`src/rtl/conv_mac_lanes.sv`:
```
// conv_mac_lanes: multi-lane signed multiply-accumulate for one convolution
// window per result. Pipeline: input capture (p0), lane products (p1),
// lane sum (p2), then accumulate and result load. A stalled output freezes
// the whole pipeline, so no accepted beat is lost or duplicated.
module conv_mac_lanes #(
    parameter int DATA_W = 16,
    parameter int FILT_W = 4,
    parameter int LANES  = 4,
    parameter int ACC_W  = 32,
    parameter int SHIFT  = 0,
    parameter int CNT_W  = 8
) (
    input  logic                      clk,
    input  logic                      reset,
    input  logic                      in_valid,
    output logic                      in_ready,
    input  logic [LANES*DATA_W-1:0]   in_image,
    input  logic [LANES*FILT_W-1:0]   in_filter,
    input  logic [LANES-1:0]          in_mask,
    input  logic                      in_last,
    output logic                      out_valid,
    input  logic                      out_ready,
    output logic [DATA_W-1:0]         out_data,
    output logic                      out_sat,
    output logic [CNT_W-1:0]          out_count
);

    localparam int PROD_W = DATA_W + FILT_W;
    localparam int SUM_W  = PROD_W + $clog2(LANES);

    localparam logic signed [ACC_W-1:0] OUT_MAX =
        {{(ACC_W-DATA_W+1){1'b0}}, {(DATA_W-1){1'b1}}};
    localparam logic signed [ACC_W-1:0] OUT_MIN =
        {{(ACC_W-DATA_W+1){1'b1}}, {(DATA_W-1){1'b0}}};

    // The accumulator sum carries one guard bit; differing top bits mean overflow.
    function automatic logic acc_clipped(input logic signed [ACC_W:0] v);
        return v[ACC_W] ^ v[ACC_W-1];
    endfunction

    function automatic logic signed [ACC_W-1:0] sat_acc(input logic signed [ACC_W:0] v);
        if (v[ACC_W] ^ v[ACC_W-1])
            return v[ACC_W] ? {1'b1, {(ACC_W-1){1'b0}}} : {1'b0, {(ACC_W-1){1'b1}}};
        return v[ACC_W-1:0];
    endfunction

    function automatic logic out_clipped(input logic signed [ACC_W-1:0] v);
        return (v > OUT_MAX) || (v < OUT_MIN);
    endfunction

    function automatic logic signed [DATA_W-1:0] sat_out(input logic signed [ACC_W-1:0] v);
        if (v > OUT_MAX)
            return {1'b0, {(DATA_W-1){1'b1}}};
        if (v < OUT_MIN)
            return {1'b1, {(DATA_W-1){1'b0}}};
        return v[DATA_W-1:0];
    endfunction

    logic                      w_stall;
    logic                      w_accept;

    logic                      r_vld_p0;
    logic                      r_last_p0;
    logic [LANES-1:0]          r_mask_p0;
    logic signed [DATA_W-1:0]  r_img_p0 [LANES];
    logic signed [FILT_W-1:0]  r_flt_p0 [LANES];

    logic signed [PROD_W-1:0]  w_prod [LANES];
    logic                      r_vld_p1;
    logic                      r_last_p1;
    logic signed [PROD_W-1:0]  r_prod_p1 [LANES];

    logic signed [SUM_W-1:0]   w_lanesum;
    logic                      r_vld_p2;
    logic                      r_last_p2;
    logic signed [SUM_W-1:0]   r_sum_p2;

    logic signed [ACC_W:0]     w_acc_ext;
    logic signed [ACC_W-1:0]   w_acc_next;
    logic signed [ACC_W-1:0]   w_shifted;
    logic                      w_acc_clip;
    logic                      w_out_clip;
    logic signed [ACC_W-1:0]   r_acc;
    logic                      r_sticky;
    logic [CNT_W-1:0]          r_cnt;

    assign w_stall  = out_valid & ~out_ready;
    assign in_ready = ~w_stall;
    assign w_accept = in_valid & ~w_stall;

    // ---- stage p0: capture accepted beat ----
    // Valid for the captured beat; a stall freezes it.
    always_ff @(posedge clk) begin
        if (reset)
            r_vld_p0 <= 1'b0;
        else if (!w_stall)
            r_vld_p0 <= in_valid;
    end

    // Beat payload loads only on accept, so idle-bus values never enter.
    always_ff @(posedge clk) begin
        if (w_accept) begin
            r_last_p0 <= in_last;
            r_mask_p0 <= in_mask;
            for (int i = 0; i < LANES; i++) begin
                r_img_p0[i] <= $signed(in_image[i*DATA_W +: DATA_W]);
                r_flt_p0[i] <= $signed(in_filter[i*FILT_W +: FILT_W]);
            end
        end
    end

    // ---- stage p1: masked full-precision lane products ----
    // Masked-off lanes contribute zero.
    always_comb begin
        for (int i = 0; i < LANES; i++) begin
            w_prod[i] = '0;
            if (r_mask_p0[i])
                w_prod[i] = PROD_W'(r_img_p0[i]) * PROD_W'(r_flt_p0[i]);
        end
    end

    // Product valid register.
    always_ff @(posedge clk) begin
        if (reset)
            r_vld_p1 <= 1'b0;
        else if (!w_stall)
            r_vld_p1 <= r_vld_p0;
    end

    // Product data register.
    always_ff @(posedge clk) begin
        if (!w_stall && r_vld_p0) begin
            r_last_p1 <= r_last_p0;
            for (int i = 0; i < LANES; i++)
                r_prod_p1[i] <= w_prod[i];
        end
    end

    // ---- stage p2: lane sum, widened so it cannot overflow ----
    // Adder tree over all lanes.
    always_comb begin
        w_lanesum = '0;
        for (int i = 0; i < LANES; i++)
            w_lanesum = w_lanesum + SUM_W'(r_prod_p1[i]);
    end

    // Lane-sum valid register.
    always_ff @(posedge clk) begin
        if (reset)
            r_vld_p2 <= 1'b0;
        else if (!w_stall)
            r_vld_p2 <= r_vld_p1;
    end

    // Lane-sum data register.
    always_ff @(posedge clk) begin
        if (!w_stall && r_vld_p1) begin
            r_last_p2 <= r_last_p1;
            r_sum_p2  <= w_lanesum;
        end
    end

    // ---- stage 3: accumulate, post-shift, output saturation ----
    // Saturating accumulate and final scaling of the window result.
    always_comb begin
        w_acc_ext  = {r_acc[ACC_W-1], r_acc} + (ACC_W+1)'(r_sum_p2);
        w_acc_clip = acc_clipped(w_acc_ext);
        w_acc_next = sat_acc(w_acc_ext);
        w_shifted  = w_acc_next >>> SHIFT;
        w_out_clip = out_clipped(w_shifted);
    end

    // Window state: accumulator, sticky clip flag and beat counter.
    always_ff @(posedge clk) begin
        if (reset) begin
            r_acc    <= '0;
            r_sticky <= 1'b0;
            r_cnt    <= '0;
        end else if (!w_stall && r_vld_p2) begin
            if (r_last_p2) begin
                r_acc    <= '0;
                r_sticky <= 1'b0;
                r_cnt    <= '0;
            end else begin
                r_acc    <= w_acc_next;
                r_sticky <= r_sticky | w_acc_clip;
                r_cnt    <= r_cnt + CNT_W'(1);
            end
        end
    end

    // Result register; a completing window reloads it even while the old one drains.
    always_ff @(posedge clk) begin
        if (reset) begin
            out_valid <= 1'b0;
            out_data  <= '0;
            out_sat   <= 1'b0;
            out_count <= '0;
        end else if (!w_stall) begin
            if (r_vld_p2 && r_last_p2) begin
                out_valid <= 1'b1;
                out_data  <= sat_out(w_shifted);
                out_sat   <= r_sticky | w_acc_clip | w_out_clip;
                out_count <= r_cnt + CNT_W'(1);
            end else begin
                out_valid <= 1'b0;
            end
        end
    end

endmodule

```
`config.mk`:
```
export PLATFORM = ihp-sg13g2
export DESIGN_NAME = conv_mac_lanes
export DESIGN_NICKNAME = d
export VERILOG_FILES = /design/src/rtl/conv_mac_lanes.sv
export SDC_FILE = /design/constraint.sdc
export NUM_CORES = 1
export LEC_CHECK = 0
export BUFFER_PORTS_ARGS = -buffer_cell sg13g2_buf_2
export CAP_MARGIN = 20
export CELL_PAD_IN_SITES_DETAIL_PLACEMENT = 0
export CELL_PAD_IN_SITES_GLOBAL_PLACEMENT = 1
export CORE_UTILIZATION = 45
export CTS_BUF_LIST = sg13g2_buf_8
export DETAILED_ROUTE_END_ITERATION = 8
export PLACE_DENSITY = 0.81
export SYNTH_ARGS = -nofsm -noshare
export SYNTH_HDL_FRONTEND = slang
export SYNTH_SLANG_ARGS = --single-unit
export TNS_END_PERCENT = 5
```
`constraint.sdc`:
```
create_clock -name clk -period 2.85 [get_ports clk]
set_clock_uncertainty 0.05 [all_clocks]
set_input_delay 0.1425 -clock clk [delete_from_list [all_inputs] [get_ports clk]]
set_output_delay 0.1425 -clock clk [all_outputs]
set_load 0.01 [all_outputs]
```
==> impl_metrics.csv, run 1 <==
group,metric,value,unit
drt,routedWlPerCell,20.4,um
timing,layout_setup_ws,-0.441,ns
finish,fin_nets,4431,
critical_path,critPathMaxStageDelay,0.24,ns
power,leakagePower,3110,nW
power,vdd_ir_drop_max,36900,uV
timing,finalSetupViolations,62,
timing,worstMarginPinSlew,0.612,ns
logic_synthesis,avgSynthCellArea,12.9,um2
logic_synthesis,synth_flop_cell,"dfrbpq_1",
clock_tree,path_clk_slew,0.04,ns
logic_synthesis,synthDistinctLibCells,40,
drt,wl,88.9,mm
critical_path,critPathKind,"reg2reg",
floorplanning,num_rows,83,
clock_tree,tritoncts,"built",
drt,drtIter0Drc,1052,
critical_path,critical_path.cell_chain,"and2_1 -> a221oi_1 -> xnor2_1 -> buf_1 -> xnor2_1 -> a21o_1 -> a21o_1 -> a21o_1 -> a221oi_1 -> a21o_1 -> a22oi_1 -> a221oi_1 -> nand3_1 -> a221oi_1 -> buf_2 -> nor4_2 -> o21ai_1 -> buf_1 -> a221oi_1 -> nor3_1 -> o21ai_1 -> a21o_1",
logic_synthesis,syn_area,44900,um2
logic_synthesis,synthCells,3481,
grt,grt_pass1_wl,142,mm
floorplanning,ios,116,
timing,maxSlewHeadroom,0.756,
logic_synthesis,synth_area_leader_cell,"dfrbpq_1",
drt,drc,0,
status,violations,"setup timing",
logic_synthesis,synth-compound-area-share,0.161,
run,drv_cap,0,
clock_tree,cts_inserted_buffers,43,
logic_synthesis,synth-seq-area-share,0.282,
timing,fin_crit_sh,1.15,
logic_synthesis,synth.area.mux_share,0.0400,
timing,finalSetupTns,-9.46,ns
placement,port_buffers,115,
power,p_per_area,354,nW/um2
power,clockPowerShare,0.125,
hold_path,hold_class,"in2reg",
timing,finalCriticalPeriod,3.29,ns
critical_path,critPathCaptureType,"flip-flop",
critical_path,critPathBufInv,3,
clock_tree,cts-root-buf,"buf_8",
drt,ant_nets,0,
power,combPwrFrac,0.531,
placement,place.gp.congestion,0.493,
finish,area_growth,18.2,%
clock_tree,cts_max_level,3,
floorplanning,initial_core_util,0.454,
logic_synthesis,synth_area_leaders,"dfrbpq_1 (28%), xnor2_1 (12%), nand2_1 (8.2%)",
floorplanning,core,98900,um2
drt,top_layer,"Metal4",
clock_tree,clkLatencyLatePin,0.32,ns
grt,grt-ovfl-total,0,
critical_path,critPathArrivalTime,3.44,ns
drt,dr.pass1.iters,5,
timing,drv_slew,0,
clock_tree,cts.path.max_buffers,3,
floorplanning,die_width,351,um
status,status,"finished with violations",
grt,antenna_found_initial,0,
floorplanning,die_y,351,um
critical_path,required,3.00,ns
grt,grt.total_usage,0.0929,
drt,wl_metal2,47.6,mm
finish,drive_gt1_frac,0.0829,
placement,place_ws,-0.416,ns
grt,grt_max_degree,9,
power,p_sw_frac,0.380,
timing,hold_violations,0,
timing,drv_fanout,0,
logic_synthesis,synth_top_area_share,0.282,
timing,timing.fmax,0.304,GHz
finish,final_cell_mix,"buf_1 (680), nand2_1 (506), xnor2_1 (371), o21ai_1 (336), nor2_1 (305)",
critical_path,slowest_stage,"a221oi_1",
drt,via_per_inst,5.48,
critical_path,start_kind,"flip-flop",
finish,postLayoutCellArea,53100,um2
clock_tree,clock-sinks,259,
power,p_seq_frac,0.344,
finish,n_antenna_cell,0,
logic_synthesis,synth_xor_area_frac,0.163,
critical_path,path_delay_family,"compound AO/OA/AOI/OAI gates",
power,netSwitchingPower,7.13,mW
drt,wl_metal4,2.29,mm
placement,hpwl,70.3,mm
floorplanning,die-area,123000,um2
drt,wl_metal3,39.0,mm
grt,grt_pass1_vias,23800,
logic_synthesis,ys_seq_elements,259,
logic_synthesis,yosys_warnings,1,
critical_path,critical_path_peak_fanout,6,
logic_synthesis,yosys.area_share.simple,0.259,
power,internal_power,11.6,mW
drt,vias,23900,
finish,mostFrequentLayoutCell,"buf_1",
placement,placed_area,49200,um2
floorplanning,num_tap_cells,0,
timing,holdWs,0.0603,ns
logic_synthesis,synth_comb_area_leader,"simple AND/OR/NAND/NOR gates",
timing,rsz0062_at_grt,"yes",
==> tightest hold or removal path: stages <==
cell and delay [ns]:
buf_2 0.05, nor2b_1 0.10, inv_4 0.05, a21oi_1 0.05
==> final cells by class <==
class | instances | area (um2)
Clock inverter | 7 | 43.5
Multi-Input combinational cell | 2726 | 28400
Inverter | 96 | 533
Fill cell | 5878 | 45800
Timing Repair Buffer | 957 | 8340
Sequential cell | 259 | 12700
Clock buffer | 50 | 1180
Tie cell | 259 | 1880
==> power by group through the flow <==
stage | Sequential [mW] | Clock [mW] | Combinational (mW)
6_report | 6.47 | 2.34 | 9.97
5_1_grt | 6.56 | 2.55 | 11.1
4_1_cts | 6.48 | 2.40 | 9.71
3_5_place_dp | 6.52 | 0 | 9.30
3_3_place_gp | 6.51 | 0 | 9.20
2_1_floorplan | 6.09 | 0 | 7.72
==> flip-flops by register name, summed over array words and instances, names as in the netlist, 4 cells and up <==
| signal | count |
|---|---|
| r_mask_p0 | 4 |
| out_data | 16 |
| r_img_p0 | 64 |
| r_prod_p1 | 80 |
| r_acc | 32 |
| r_flt_p0 | 16 |
| r_cnt | 8 |
| out_count | 8 |
| r_sum_p2 | 22 |
==> per-stage QoR <==
step	util	cells	total power, mW
after global placement	0.498	4139	15.7
after global routing	0.537	4354	20.2
after CTS	0.532	4356	18.6
final	0.537	4354	18.8
after floorplan	-	3739	13.8
after detailed placement	0.498	4139	15.8
==> cell usage after synthesis (17+ instances only) <==
cell	instances
nor2_1	323
nor2b_1	41
inv_1	92
buf_1	295
nor3_1	85
or2_1	70
buf_4	29
xnor2_1	371
and2_1	92
buf_8	28
nor4_1	18
dfrbpq_1	259
buf_2	45
xor2_1	134
nand4_1	36
nand3_1	58
a22oi_1	75
o21ai_1	336
a21oi_1	189
mux2_1	99
a21o_1	52
nand2b_1	88
a221oi_1	61
and3_1	17
nand2_1	510
==> worst paths after layout <==
path,from,end,slack (ns),cells after the start
worst max-delay path,r_prod_p1[0][3],r_sum_p2[21],-0.44,22
worst min-delay path,out_ready,out_valid,0.06,4
worst max register to register,r_prod_p1[0][3],r_sum_p2[21],-0.44,22
worst min register to register,r_prod_p1[0][6],r_prod_p1[0][6],0.25,2
==> logic make-up after synthesis <==
family / after synthesis
other cells: 1
buf+inv: 495
flops: 259
xor+xnor: 505
simple gates: 1402
mux: 99
compound gates: 720
==> layer usage <==
layer	global-route usage	vias up
Metal1	-	13100
Metal2	0.224	10400
Metal4	0.00222	0
Metal5	0	-
Metal3	0.152	325
==> repair_timing <==
action,CTS,global route
endpoints found under the setup margin,73,86
hold endpoints to repair,91,0
setup buffers,74,11
pin swaps,60,54
gates resized for setup,57,78
hold buffers,86,0
Power figures use the tool's default switching activity.
==> run 2: changes to the inputs <==
- BUFFER_PORTS_ARGS: -buffer_cell sg13g2_buf_2 -> -buffer_cell sg13g2_buf_4
==> run 2 against run 1 <==
Effect of this change: sequential power about the same; the run still ends with setup timing unresolved; largest power group unchanged; wire length up 1.3%; die area unchanged; critical path type unchanged; total power down 1.8%; largest cell class unchanged; critical path depth up 4; count of clock-buffer cells in the layout down 1; worst setup slack worse by 0.11 ns; combinational power down 2.6%.
==> impl_metrics.csv, run 2 (same netlist as run 1, synthesis figures left out) <==
group,metric,value,unit
status,status,"finished with violations",
status,violations,"setup timing",
placement,place.gp.congestion,0.490,
timing,worstMarginPinSlew,0.468,ns
timing,layout_setup_ws,-0.550,ns
drt,drc,0,
finish,final_util,0.542,
finish,n_fill_cell,5840,
drt,top_layer,"Metal5",
drt,via_per_inst,5.50,
drt,wl,90.1,mm
floorplanning,ios,116,
clock_tree,path_clk_slew,0.04,ns
finish,reg_top3,"r_prod_p1: 80 flops, r_img_p0: 64 flops, r_acc: 32 flops",
timing,timing.fmax,0.294,GHz
floorplanning,num_rows,83,
timing,finalCriticalPeriod,3.40,ns
timing,drv_slew,0,
power,p_sw_frac,0.377,
timing,drv_fanout,0,
clock_tree,cts.path.max_buffers,3,
power,p_per_area,344,nW/um2
grt,grt-ovfl-total,0,
clock_tree,cts-root-buf,"buf_8",
critical_path,slowest_stage,"dfrbpq_2",
power,clockPowerShare,0.124,
drt,wl_metal2,48.5,mm
grt,antenna_found_initial,0,
finish,final_cells,4360,
clock_tree,clkLatencyLatePin,0.31,ns
power,leakagePower,3080,nW
power,netSwitchingPower,6.96,mW
clock_tree,tritoncts,"built",
hold_path,hold_class,"in2reg",
floorplanning,die_width,351,um
timing,fin_crit_sh,1.19,
placement,place_ws,-0.428,ns
finish,regMostFlops,"r_prod_p1",
placement,port_buffers,115,
grt,grt_pass1_vias,24000,
drt,dr.pass1.iters,5,
finish,mostFrequentLayoutCell,"buf_1",
power,combPwrFrac,0.526,
critical_path,critPathCaptureType,"flip-flop",
clock_tree,cts_inserted_buffers,42,
grt,grt.total_usage,0.0948,
floorplanning,num_tap_cells,0,
finish,drive_gt1_frac,0.0814,
clock_tree,cts_max_level,3,
timing,rsz0062_at_grt,"yes",
critical_path,regToRegSetupSlack,-0.55,ns
power,vdd_ir_drop_max,24500,uV
drt,vias,24000,
power,internal_power,11.5,mW
finish,final_cell_mix,"buf_1 (686), nand2_1 (504), xnor2_1 (371), o21ai_1 (336), nor2_1 (302)",
timing,holdWs,0.119,ns
drt,wl_metal3,38.6,mm
drt,routedWlPerCell,20.7,um
timing,maxSlewHeadroom,0.813,
drt,ant_nets,0,
clock_tree,clock-sinks,259,
timing,hold_violations,0,
critical_path,critPathKind,"reg2reg",
placement,hpwl,71.0,mm
critical_path,required,2.97,ns
finish,fin_nets,4439,
finish,area_growth,19.5,%
placement,dpl.cell_count,4132,
run,drv_cap,0,
floorplanning,initial_core_util,0.454,
grt,grt_max_degree,9,
floorplanning,core,98900,um2
timing,finalSetupViolations,71,
critical_path,critPathArrivalTime,3.52,ns
critical_path,critical_path_peak_fanout,8,
drt,drtIter0Drc,1213,
power,p_seq_frac,0.350,
critical_path,critPathMaxStageDelay,0.20,ns
finish,n_antenna_cell,0,
critical_path,start_kind,"flip-flop",
timing,finalSetupTns,-17.70,ns
grt,grt_pass1_wl,145,mm
floorplanning,die-area,123000,um2
drt,wl_metal4,2.92,mm
finish,largest_reg_flops,80,
floorplanning,die_y,351,um
## run 2: cell types whose count changed in the layout (fill, tap and decap cells not counted), moves of 3 or more
cell | previous run | this run
nor4_2 | 7 | 4
buf_1 | 680 | 686
buf_2 | 172 | 62
buf_4 | 6 | 119
dfrbpq_2 | 13 | 4
inv_2 | 6 | 3
nor2_1 | 305 | 302
nor4_1 | 12 | 15
a21oi_1 | 168 | 171
nor2_2 | 29 | 32
dfrbpq_1 | 246 | 255
a21oi_2 | 27 | 24
## run 2: final timing paths
path,cells past startpoint,from,end
worst min register to register,2,out_data[15],out_data[15]
worst max-delay path,26,r_sum_p2[1],out_data[14]
worst min-delay path,4,out_ready,r_vld_p0
worst max register to register,26,r_sum_p2[1],out_data[14]
## run 2: layer usage
layer | track usage | vias to the layer above
Metal1 | - | 13100
Metal2 | 0.232 | 10400
Metal3 | 0.150 | 393
Metal4 | 0.00488 | 2
Metal5 | 0 | -
## run 2: through the flow
step | area (um2) | power, mW
5_1_grt | 53700 | 19.9
3_3_place_gp | 49800 | 15.8
6_report | 53700 | 18.5
2_1_floorplan | 46800 | 13.8
3_5_place_dp | 49800 | 15.8
4_1_cts | 53400 | 18.4
## run 2: power by group through the flow
stage          combinational (mW)  clock (mW)  sequential (mW)
3_3_place_gp                 9.25           0             6.50
2_1_floorplan                7.72           0             6.09
5_1_grt                      10.8        2.47             6.55
4_1_cts                      9.59        2.33             6.46
6_report                     9.71        2.28             6.46
3_5_place_dp                 9.33           0             6.51
## run 2: worst max-delay path: cells and delay by family, from the launching register on
kind / cells / cell delay, ns
flops: 1 / 0.20
simple gates: 7 / 0.97
buf+inv: 8 / 0.86
compound gates: 11 / 1.17
## run 2: cell type report
cell class | count | area, um2 | area share
clock buffers | 49 | 1160 | 0.0215
clock inverters | 5 | 27.2 | 0.000507
inverters | 96 | 533 | 0.00994
multi-input cells | 2726 | 28400 | 0.529
flip-flops and latches | 259 | 12700 | 0.237
tie cells | 259 | 1880 | 0.0350
repair buffers | 966 | 8980 | 0.167
## run 2: repair_timing
item | in CTS | in global routing
pin swaps | 43 | 37
endpoints found under the hold margin | 88 | 0
setup buffers | 107 | 13
hold buffers | 86 | 0
endpoints found under the setup margin | 69 | 86
resized for setup | 46 | 77
==> run 3: changes to the inputs <==
--- a/config.mk
+++ b/config.mk
@@ -10,4 +10,5 @@
 export CELL_PAD_IN_SITES_DETAIL_PLACEMENT = 0
 export CELL_PAD_IN_SITES_GLOBAL_PLACEMENT = 1
+export CORE_ASPECT_RATIO = 1.25
 export CORE_UTILIZATION = 45
 export CTS_BUF_LIST = sg13g2_buf_8
--- a/constraint.sdc
+++ b/constraint.sdc
@@ -3,3 +3,3 @@
 set_input_delay 0.1425 -clock clk [delete_from_list [all_inputs] [get_ports clk]]
 set_output_delay 0.1425 -clock clk [all_outputs]
-set_load 0.01 [all_outputs]
+set_load 0.02 [all_outputs]
==> run 3 against run 2 <==
Effect of this change: die area rose by 0.11%; count of clock-buffer cells in the layout unchanged; total power shrank 0.31%; the run still ends with setup timing unresolved; largest cell class unchanged; core utilization down 0.93 points.
==> impl_metrics.csv, run 3 (same netlist as run 1, synthesis figures left out) <==
group,metric,value,unit
clock_tree,tritoncts,"built",
timing,fin_crit_sh,1.15,
critical_path,slowest_stage,"dfrbpq_2",
grt,grt_pass1_wl,139,mm
placement,placed_area,49500,um2
clock_tree,cts.path.max_buffers,3,
critical_path,required,2.97,ns
finish,postLayoutCellArea,52900,um2
critical_path,critPathCaptureType,"flip-flop",
grt,grt_max_degree,9,
drt,vias,23300,
drt,dr.pass1.iters,5,
finish,drive_gt1_frac,0.0839,
grt,grt_pass1_vias,23000,
clock_tree,clkLatencyLatePin,0.32,ns
finish,final_cell_mix,"buf_1 (573), nand2_1 (506), xnor2_1 (371), o21ai_1 (336), nor2_1 (314)",
clock_tree,path_clk_slew,0.04,ns
critical_path,critPathMaxStageDelay,0.19,ns
critical_path,crit_top_cell,"a221oi_1",
drt,drtIter0Drc,1117,
placement,port_buffers,115,
power,finalPower,18.4,mW
drt,wl,87.0,mm
power,vdd_ir_drop_max,13500,uV
critical_path,path_delay_family,"compound AO/OA/AOI/OAI gates",
critical_path,critical_path_peak_fanout,8,
timing,finalCriticalPeriod,3.27,ns
floorplanning,die_width,318,um
clock_tree,clock-sinks,259,
timing,finalSetupViolations,60,
critical_path,crit_path_start,"r_acc[1]",
timing,layout_setup_ws,-0.417,ns
floorplanning,ios,116,
placement,hpwl,69.9,mm
finish,largest_reg_flops,80,
finish,mostFrequentLayoutCell,"buf_1",
drt,routedWlPerCell,20.5,um
critical_path,critPathKind,"reg2reg",
critical_path,r2r-start,"r_acc[1]",
grt,antenna_found_initial,0,
critical_path,rr_endpoint,"out_data[9]",
hold_path,hold_depth,3,
timing,maxSlewHeadroom,0.827,
finish,area_growth,17.7,%
grt,grt-ovfl-total,0,
timing,worstMarginPinSlew,0.433,ns
floorplanning,die-area,123000,um2
critical_path,ff2ff_path_depth,25,
critical_path,critPathArrivalTime,3.39,ns
hold_path,whs_endpoint,"r_mask_p0[2]",
floorplanning,core,99200,um2
run,drv_cap,0,
clock_tree,cts_max_level,3,
critical_path,regToRegSetupSlack,-0.42,ns
hold_path,hp-start,"in_valid",
clock_tree,cts_inserted_buffers,42,
finish,regMostFlops,"r_prod_p1",
placement,place_ws,-0.479,ns
status,violations,"setup timing",
critical_path,critPathBufInv,7,
floorplanning,die_y,388,um
finish,n_antenna_cell,0,
timing,hold_violations,0,
power,p_per_area,348,nW/um2
placement,place.gp.congestion,0.474,
status,status,"finished with violations",
drt,ant_nets,0,
finish,final_util,0.533,
timing,timing.fmax,0.306,GHz
timing,rsz0062_at_grt,"yes",
finish,fin_nets,4325,
power,leakagePower,3130,nW
clock_tree,cts-root-buf,"buf_8",
floorplanning,num_tap_cells,0,
floorplanning,initial_core_util,0.453,
timing,drv_slew,0,
timing,drv_fanout,0,
floorplanning,num_rows,93,
drt,via_per_inst,5.49,
critical_path,start_kind,"flip-flop",
grt,grt.total_usage,0.0911,
finish,reg_top3,"r_prod_p1: 80 flops, r_img_p0: 64 flops, r_acc: 32 flops",
hold_path,hold_class,"in2reg",
drt,drc,0,
-- run 3: layer usage --
metal,routed length (um),GRT usage
Metal2,49600,0.243
Metal3,34700,0.133
Metal4,2720,0.000734
Metal5,17,0
-- run 3: worst register-to-register path: stages (launching register included) --
cell      delay (ns)
dfrbpq_2        0.19
a22oi_1         0.10
or3_1           0.19
nand3_1         0.08
a221oi_1        0.08
buf_2           0.11
o21ai_1         0.12
a21oi_2         0.08
o21ai_1         0.14
nand4_1         0.14
buf_2           0.12
a221oi_1        0.17
nor3_2          0.07
a221oi_1        0.15
buf_4           0.16
buf_1           0.09
buf_2           0.08
mux2_1          0.11
nand3_1         0.09
o21ai_1         0.07
and4_1          0.18
and4_1          0.17
a21oi_2         0.08
buf_8           0.10
buf_8           0.08
a221oi_1        0.14
-- run 3: cell type report --
type                       count  area, um2
fill                        5985      46300
multi-input combinational   2726      28400
sequential                   259      12700
timing repair buffer         852       8210
tie                          259       1880
clock buffer                  49       1160
inverter                      96        533
clock inverter                 4       23.6
-- run 3: worst max-delay path by stage --
stage                   endpoint  slack (ns)  cells after the start
floorplan           r_sum_p2[21]       -0.24                     25
global placement         out_sat       -0.38                     23
detailed placement   out_data[9]       -0.48                     23
CTS                      out_sat       -0.33                     24
global route         out_data[5]       -0.65                     24
finish               out_data[9]       -0.42                     25
-- run 3: stage by stage --
stage	TNS (ns)	cells	hold WS, ns
2_1_floorplan	-5.27	3739	0.212
3_3_place_gp	-11.22	4071	0.224
3_5_place_dp	-15.71	4071	0.237
4_1_cts	-9.03	4225	0.0368
5_1_grt	-30.60	4245	0.0516
6_report	-10.86	4245	0.0816
-- run 3: power breakdown --
group | switching (mW) | total, mW | internal [mW]
Clock | 1.03 | 2.30 | 1.27
Sequential | 0.555 | 6.44 | 5.88
Combinational | 5.33 | 9.66 | 4.32
Total | 6.91 | 18.4 | 11.5
-- run 3: repair_timing --
item                                    CTS  global route
gates resized for setup                  41            76
hold buffers                             86             0
hold endpoints to repair                 90             0
setup buffers                            15            20
pin swaps                                43            63
endpoints found under the setup margin   64            87
